**src/rtl/sg_mem_wr_pkg.sv**
```systemverilog
// Shared types and default sizes for the scatter-gather waveform-memory write controller.
package sg_mem_wr_pkg;

  localparam int unsigned DEF_N = 10;
  localparam int unsigned DEF_B = 32;

  typedef enum logic [1:0] {
    ST_IDLE  = 2'd0,
    ST_WRITE = 2'd1,
    ST_DONE  = 2'd2
  } state_e;

endpackage

```
**src/rtl/sg_mem_wr_ctrl.sv**
```systemverilog
// Streams AXI-S samples into waveform memory starting at start_addr, armed by a we rising edge.
// Optional status outputs (busy, wr_count) are built when SG_MEM_WR_STATUS_EN is defined.
module sg_mem_wr_ctrl
  import sg_mem_wr_pkg::*;
#(
  parameter int unsigned N = DEF_N,
  parameter int unsigned B = DEF_B
) (
  input  logic         aclk,
  input  logic         aresetn,
  input  logic [31:0]  start_addr,
  input  logic         we,
  input  logic [B-1:0] s_axis_tdata,
  input  logic         s_axis_tvalid,
  input  logic         s_axis_tlast,
  output logic         s_axis_tready,
  output logic         mem_we,
  output logic [N-1:0] mem_addr,
  output logic [B-1:0] mem_di
`ifdef SG_MEM_WR_STATUS_EN
  ,
  output logic         busy,
  output logic [N:0]   wr_count
`endif
);

  localparam logic [1:0] IDLE  = ST_IDLE;
  localparam logic [1:0] WRITE = ST_WRITE;
  localparam logic [1:0] DONE  = ST_DONE;

  logic [1:0]   state_q;
  logic [1:0]   state_d;
  logic         we_q;
  logic         we_rise;
  logic         accept;
  logic         load;
  logic [N-1:0] addr_q;
  logic         unused_start_hi;

  assign unused_start_hi = ^start_addr[31:N];

  assign we_rise       = we & ~we_q;
  // Reset gating keeps tready low for the whole reset window, not just after the first edge.
  assign s_axis_tready = aresetn && (state_q == WRITE) && we;
  assign accept        = s_axis_tvalid && s_axis_tready;
  assign load          = (state_q == IDLE) && we_rise;

  // State register
  always_ff @(posedge aclk) begin
    if (!aresetn) state_q <= IDLE;
    else          state_q <= state_d;
  end

  // Next-state logic
  always_comb begin
    state_d = state_q;
    case (state_q)
      IDLE:    if (we_rise) state_d = WRITE;
      WRITE: begin
        if (!we)                         state_d = IDLE;
        else if (accept && s_axis_tlast) state_d = DONE;
      end
      DONE:    if (!we) state_d = IDLE;
      default: state_d = IDLE;
    endcase
  end

  // Edge detect, address counter and registered memory write port
  always_ff @(posedge aclk) begin
    if (!aresetn) begin
      we_q     <= 1'b0;
      addr_q   <= '0;
      mem_we   <= 1'b0;
      mem_addr <= '0;
      mem_di   <= '0;
    end else begin
      we_q   <= we;
      mem_we <= accept;
      if (load) begin
        addr_q <= start_addr[N-1:0];
      end else if (accept) begin
        addr_q <= addr_q + N'(1);
      end
      if (accept) begin
        mem_addr <= addr_q;
        mem_di   <= s_axis_tdata;
      end
    end
  end

`ifdef SG_MEM_WR_STATUS_EN
  // Status: busy mirrors WRITE, wr_count counts accepted beats of the current load, saturating
  always_ff @(posedge aclk) begin
    if (!aresetn) begin
      busy     <= 1'b0;
      wr_count <= '0;
    end else begin
      busy <= (state_d == WRITE);
      if (load) begin
        wr_count <= '0;
      end else if (accept && (wr_count != {(N+1){1'b1}})) begin
        wr_count <= wr_count + (N+1)'(1);
      end
    end
  end
`endif

endmodule

```
**config.mk**
```make
export PLATFORM = asap7
export DESIGN_NAME = sg_mem_wr_ctrl
export DESIGN_NICKNAME = d
export VERILOG_FILES = /design/src/rtl/sg_mem_wr_pkg.sv /design/src/rtl/sg_mem_wr_ctrl.sv
export SDC_FILE = /design/constraint.sdc
export NUM_CORES = 1
export LEC_CHECK = 0
export BUFFER_PORTS_ARGS = -buffer_cell BUFx4_ASAP7_75t_R
export CAP_MARGIN = 20
export CORE_UTILIZATION = 40
export CORNER = BC
export CTS_CLUSTER_DIAMETER = 8
export CTS_CLUSTER_SIZE = 30
export DETAILED_ROUTE_END_ITERATION = 8
export PLACE_DENSITY = 0.77
export SLEW_MARGIN = 25
export SYNTH_ARGS = -nofsm -noshare
export SYNTH_HDL_FRONTEND = slang
export SYNTH_SLANG_ARGS = --single-unit
```
**constraint.sdc**
```tcl
# times in ps, capacitances in fF
create_clock -name aclk -period 310 [get_ports aclk]
set_clock_uncertainty 15 [all_clocks]
set_input_delay 62 -clock aclk [delete_from_list [all_inputs] [get_ports aclk]]
set_output_delay 62 -clock aclk [all_outputs]
set_load 1 [all_outputs]
```
==> metrics <==
fin crit period=229 ps; static leakage=0.0306 uW; setup TNS=0 ps; Setup crit start kind=flip-flop; gr ovfl total=0; Slowest-stage cell, CP=DFFHQNx1; Syn. warnings=1; Critical Path Sink=addr_q[9]; crit path DAT=257 ps; CTS root buffer=BUFx2; Main synth FF type=DFFHQNx1; sequential power share=61.0%; CP cell instances=INVx1, OR4x1, BUFx3, AND2x2, AO32x1, AO21x2; post-synth top area share=48.4%; clk buf depth=2; DRT iter0 DRCs=72; mapped cell area=33.7 um2; Net Sw Frac=23.8%; routed len/inst=1.62 um; Vias/cell=5.91; detailed-route via count=2487; Syn Area/Cell=0.125 um2; unrepaired setup endpoints after global routing=no; worst-skew pair later-pin latency=42 ps; leading area contributor after synthesis=DFFHQNx1; fin util=54.7%; Resize count post-CTS=0; die area=125 um2; Crit path required time=338 ps; Post-Route WL=684 um; Clock power frac=25.2%; slowest stage delay, CP=54 ps; P_int=362 uW; gr usage total=6.97%; Comb pwr share=13.8%; vias in the first global route=2525; H-tree depth=2; first-pass GRT wire length=1.13 mm; Worst Hold Class=input pin to flip-flop; max-cap viol count=0; flop and latch count out of synthesis=56; r2r setup slk=81 ps; Clk pin slew, worst setup/hold paths=34 ps; crit path kind=flip-flop to flip-flop; synth-to-layout area growth=31.8%; I/O Pins=113; nets@finish=423; Hold WS=20.1 ps; CP max FO=41; FF-to-FF path depth=6; Critical Path End Type=flip-flop; Tightest Pin Transition=96.0 ps; worst flop-to-flop path endpoint=addr_q[9]; Filler Cells Inserted=451; fin crit share=73.7%; largest net degree at the start of global routing=56; maximum vdd ir drop=2200 uV; n_diodes=0; Num CTS Buffers=5; Fin. Hold Viols=0; net switching power=113 uW; Seq/Total Area, Yosys=48.4%; WL M4=93 um; final worst setup slack=81.4 ps; cts hold-fix bufs=0; GP Congestion=0.524; starting density of the core=41.5%; Commonest cells post-synth=DFFHQNx1, INVx1, AND3x1, AO21x1, OA21x2; fraction of layout cells with a size suffix above 1=38.9%; pins over their slew limit=0; Finished Layout Cells=421; Worst R2R Start=state_q[1]; syn_nets=339; FMAX=4.37 GHz; Post-Place Setup Slack=48.9 ps; antenna viol nets, final=0; Final setup violation count=0; Core Box Area=81.3 um2; TritonCTS Sinks=56; CTS tree=built; post-synth cell types=24; PwrDens=10700 nW/um2; status=complete, no violations; Post-Place Cells=413; DIE WIDTH=11.2 um; DRC viols=0; DRT Pass-1 Iters=3; M2 WL=262 um; crit path from=state_q[1]; top cells by area, synth=DFFHQNx1, AND3x1, AO21x1; Max-slew headroom=70.0%; port bufs=90; Post-CTS Setup Repair Bufs=0; Core Rows=33; Post-Synthesis Cells=270; chip height=11.2 um; async set or reset register ratio after synthesis=0%; post-DP HPWL=490 um; M3 Wirelength=285 um; most numerous cell in the Yosys netlist=DFFHQNx1
flip-flops by register name, summed over array words and instances (netlist names):
signal,cells
addr_q,10
mem_we,1
mem_addr,10
state_q,2
mem_di,32
we_q,1
routing by layer:
metal | part of all wire (%) | up-vias | track usage, %
M7 | 0 | - | 0
M6 | 0 | 0 | 0
M5 | 6.3 | 0 | 2.63
M4 | 14 | 43 | 3.83
M3 | 42 | 159 | 12.7
M2 | 38 | 1234 | 15.2
M1 | - | 1051 | -
worst max-delay path, delay by kind of cell, from the launching register on:
kind            cells  cell delay [ps]
flops               1               54
compound gates      2               41
buf+inv             2               52
simple gates        2               64
kinds of logic after synthesis:
family                 Yosys count  share of synthesized area [%]
flip-flops                      56                           48.4
buffers and inverters           72                           11.2
AND/OR/NAND/NOR                 71                           19.0
AO/OA/AOI/OAI                   69                           20.4
XOR/XNOR                         2                          0.995
worst min-delay path by stage:
stage | slack (ps) | depth (start not counted) | to | start
global placement | 35 | 1 | state_q[1] | state_q[0]
global route | 17 | 2 | mem_di[18] | s_axis_tdata[18]
floorplan | 33 | 1 | state_q[1] | state_q[0]
CTS | 19 | 2 | mem_di[25] | s_axis_tdata[25]
detailed placement | 36 | 1 | state_q[1] | state_q[0]
finish | 20 | 2 | mem_di[14] | s_axis_tdata[14]
final cells by class:
class	instances	area [um2]	share of cell area, %
clock buffers	8	0.627	1.41
inverters	55	2.42	5.45
multi-input cells	142	13.6	30.6
flip-flops and latches	56	16.3	36.7
well taps	66	1.92	4.33
repair buffers	94	9.54	21.5
placed cells by master, fill, tap and decap left out:
cell      Yosys  layout
NOR2x1        2       2
AO21x2        1       1
BUFx4         0      90
AND2x2        6       6
AND4x1        1       1
INVx2         1       1
AO32x1        5       5
BUFx2         9       7
XNOR2x2       1       1
DFFHQNx1     56      56
OR4x1         2       2
OAI21x1       3       3
OR5x1         2       2
OA21x2       14      14
INVx1        54      54
OR3x2         1       1
OR3x1         5       5
AO21x1       33      33
AOI21x1       1       1
XNOR2x1       1       1
BUFx3         8       4
AND3x1       38      38
BUFx4f        0       1
OA211x2      12      12
NAND2x1      13      13
NAND3x1       1       1
power by group through the flow:
stage               Sequential (uW)  Clock [uW]  Combinational [uW]
floorplan                       300           0                35.6
global placement                301           0                65.1
detailed placement              301           0                65.6
CTS                             290         124                65.8
global route                    291         129                68.5
finish                          290         120                65.4
stage by stage:
stage               cell area (um2)  power [uW]
finish                         44.4         475
global route                   44.4         489
CTS                            44.4         480
detailed placement             43.8         366
global placement               43.8         366
floorplan                      33.7         335
No activity file was read; power rests on OpenSTA's default activity.
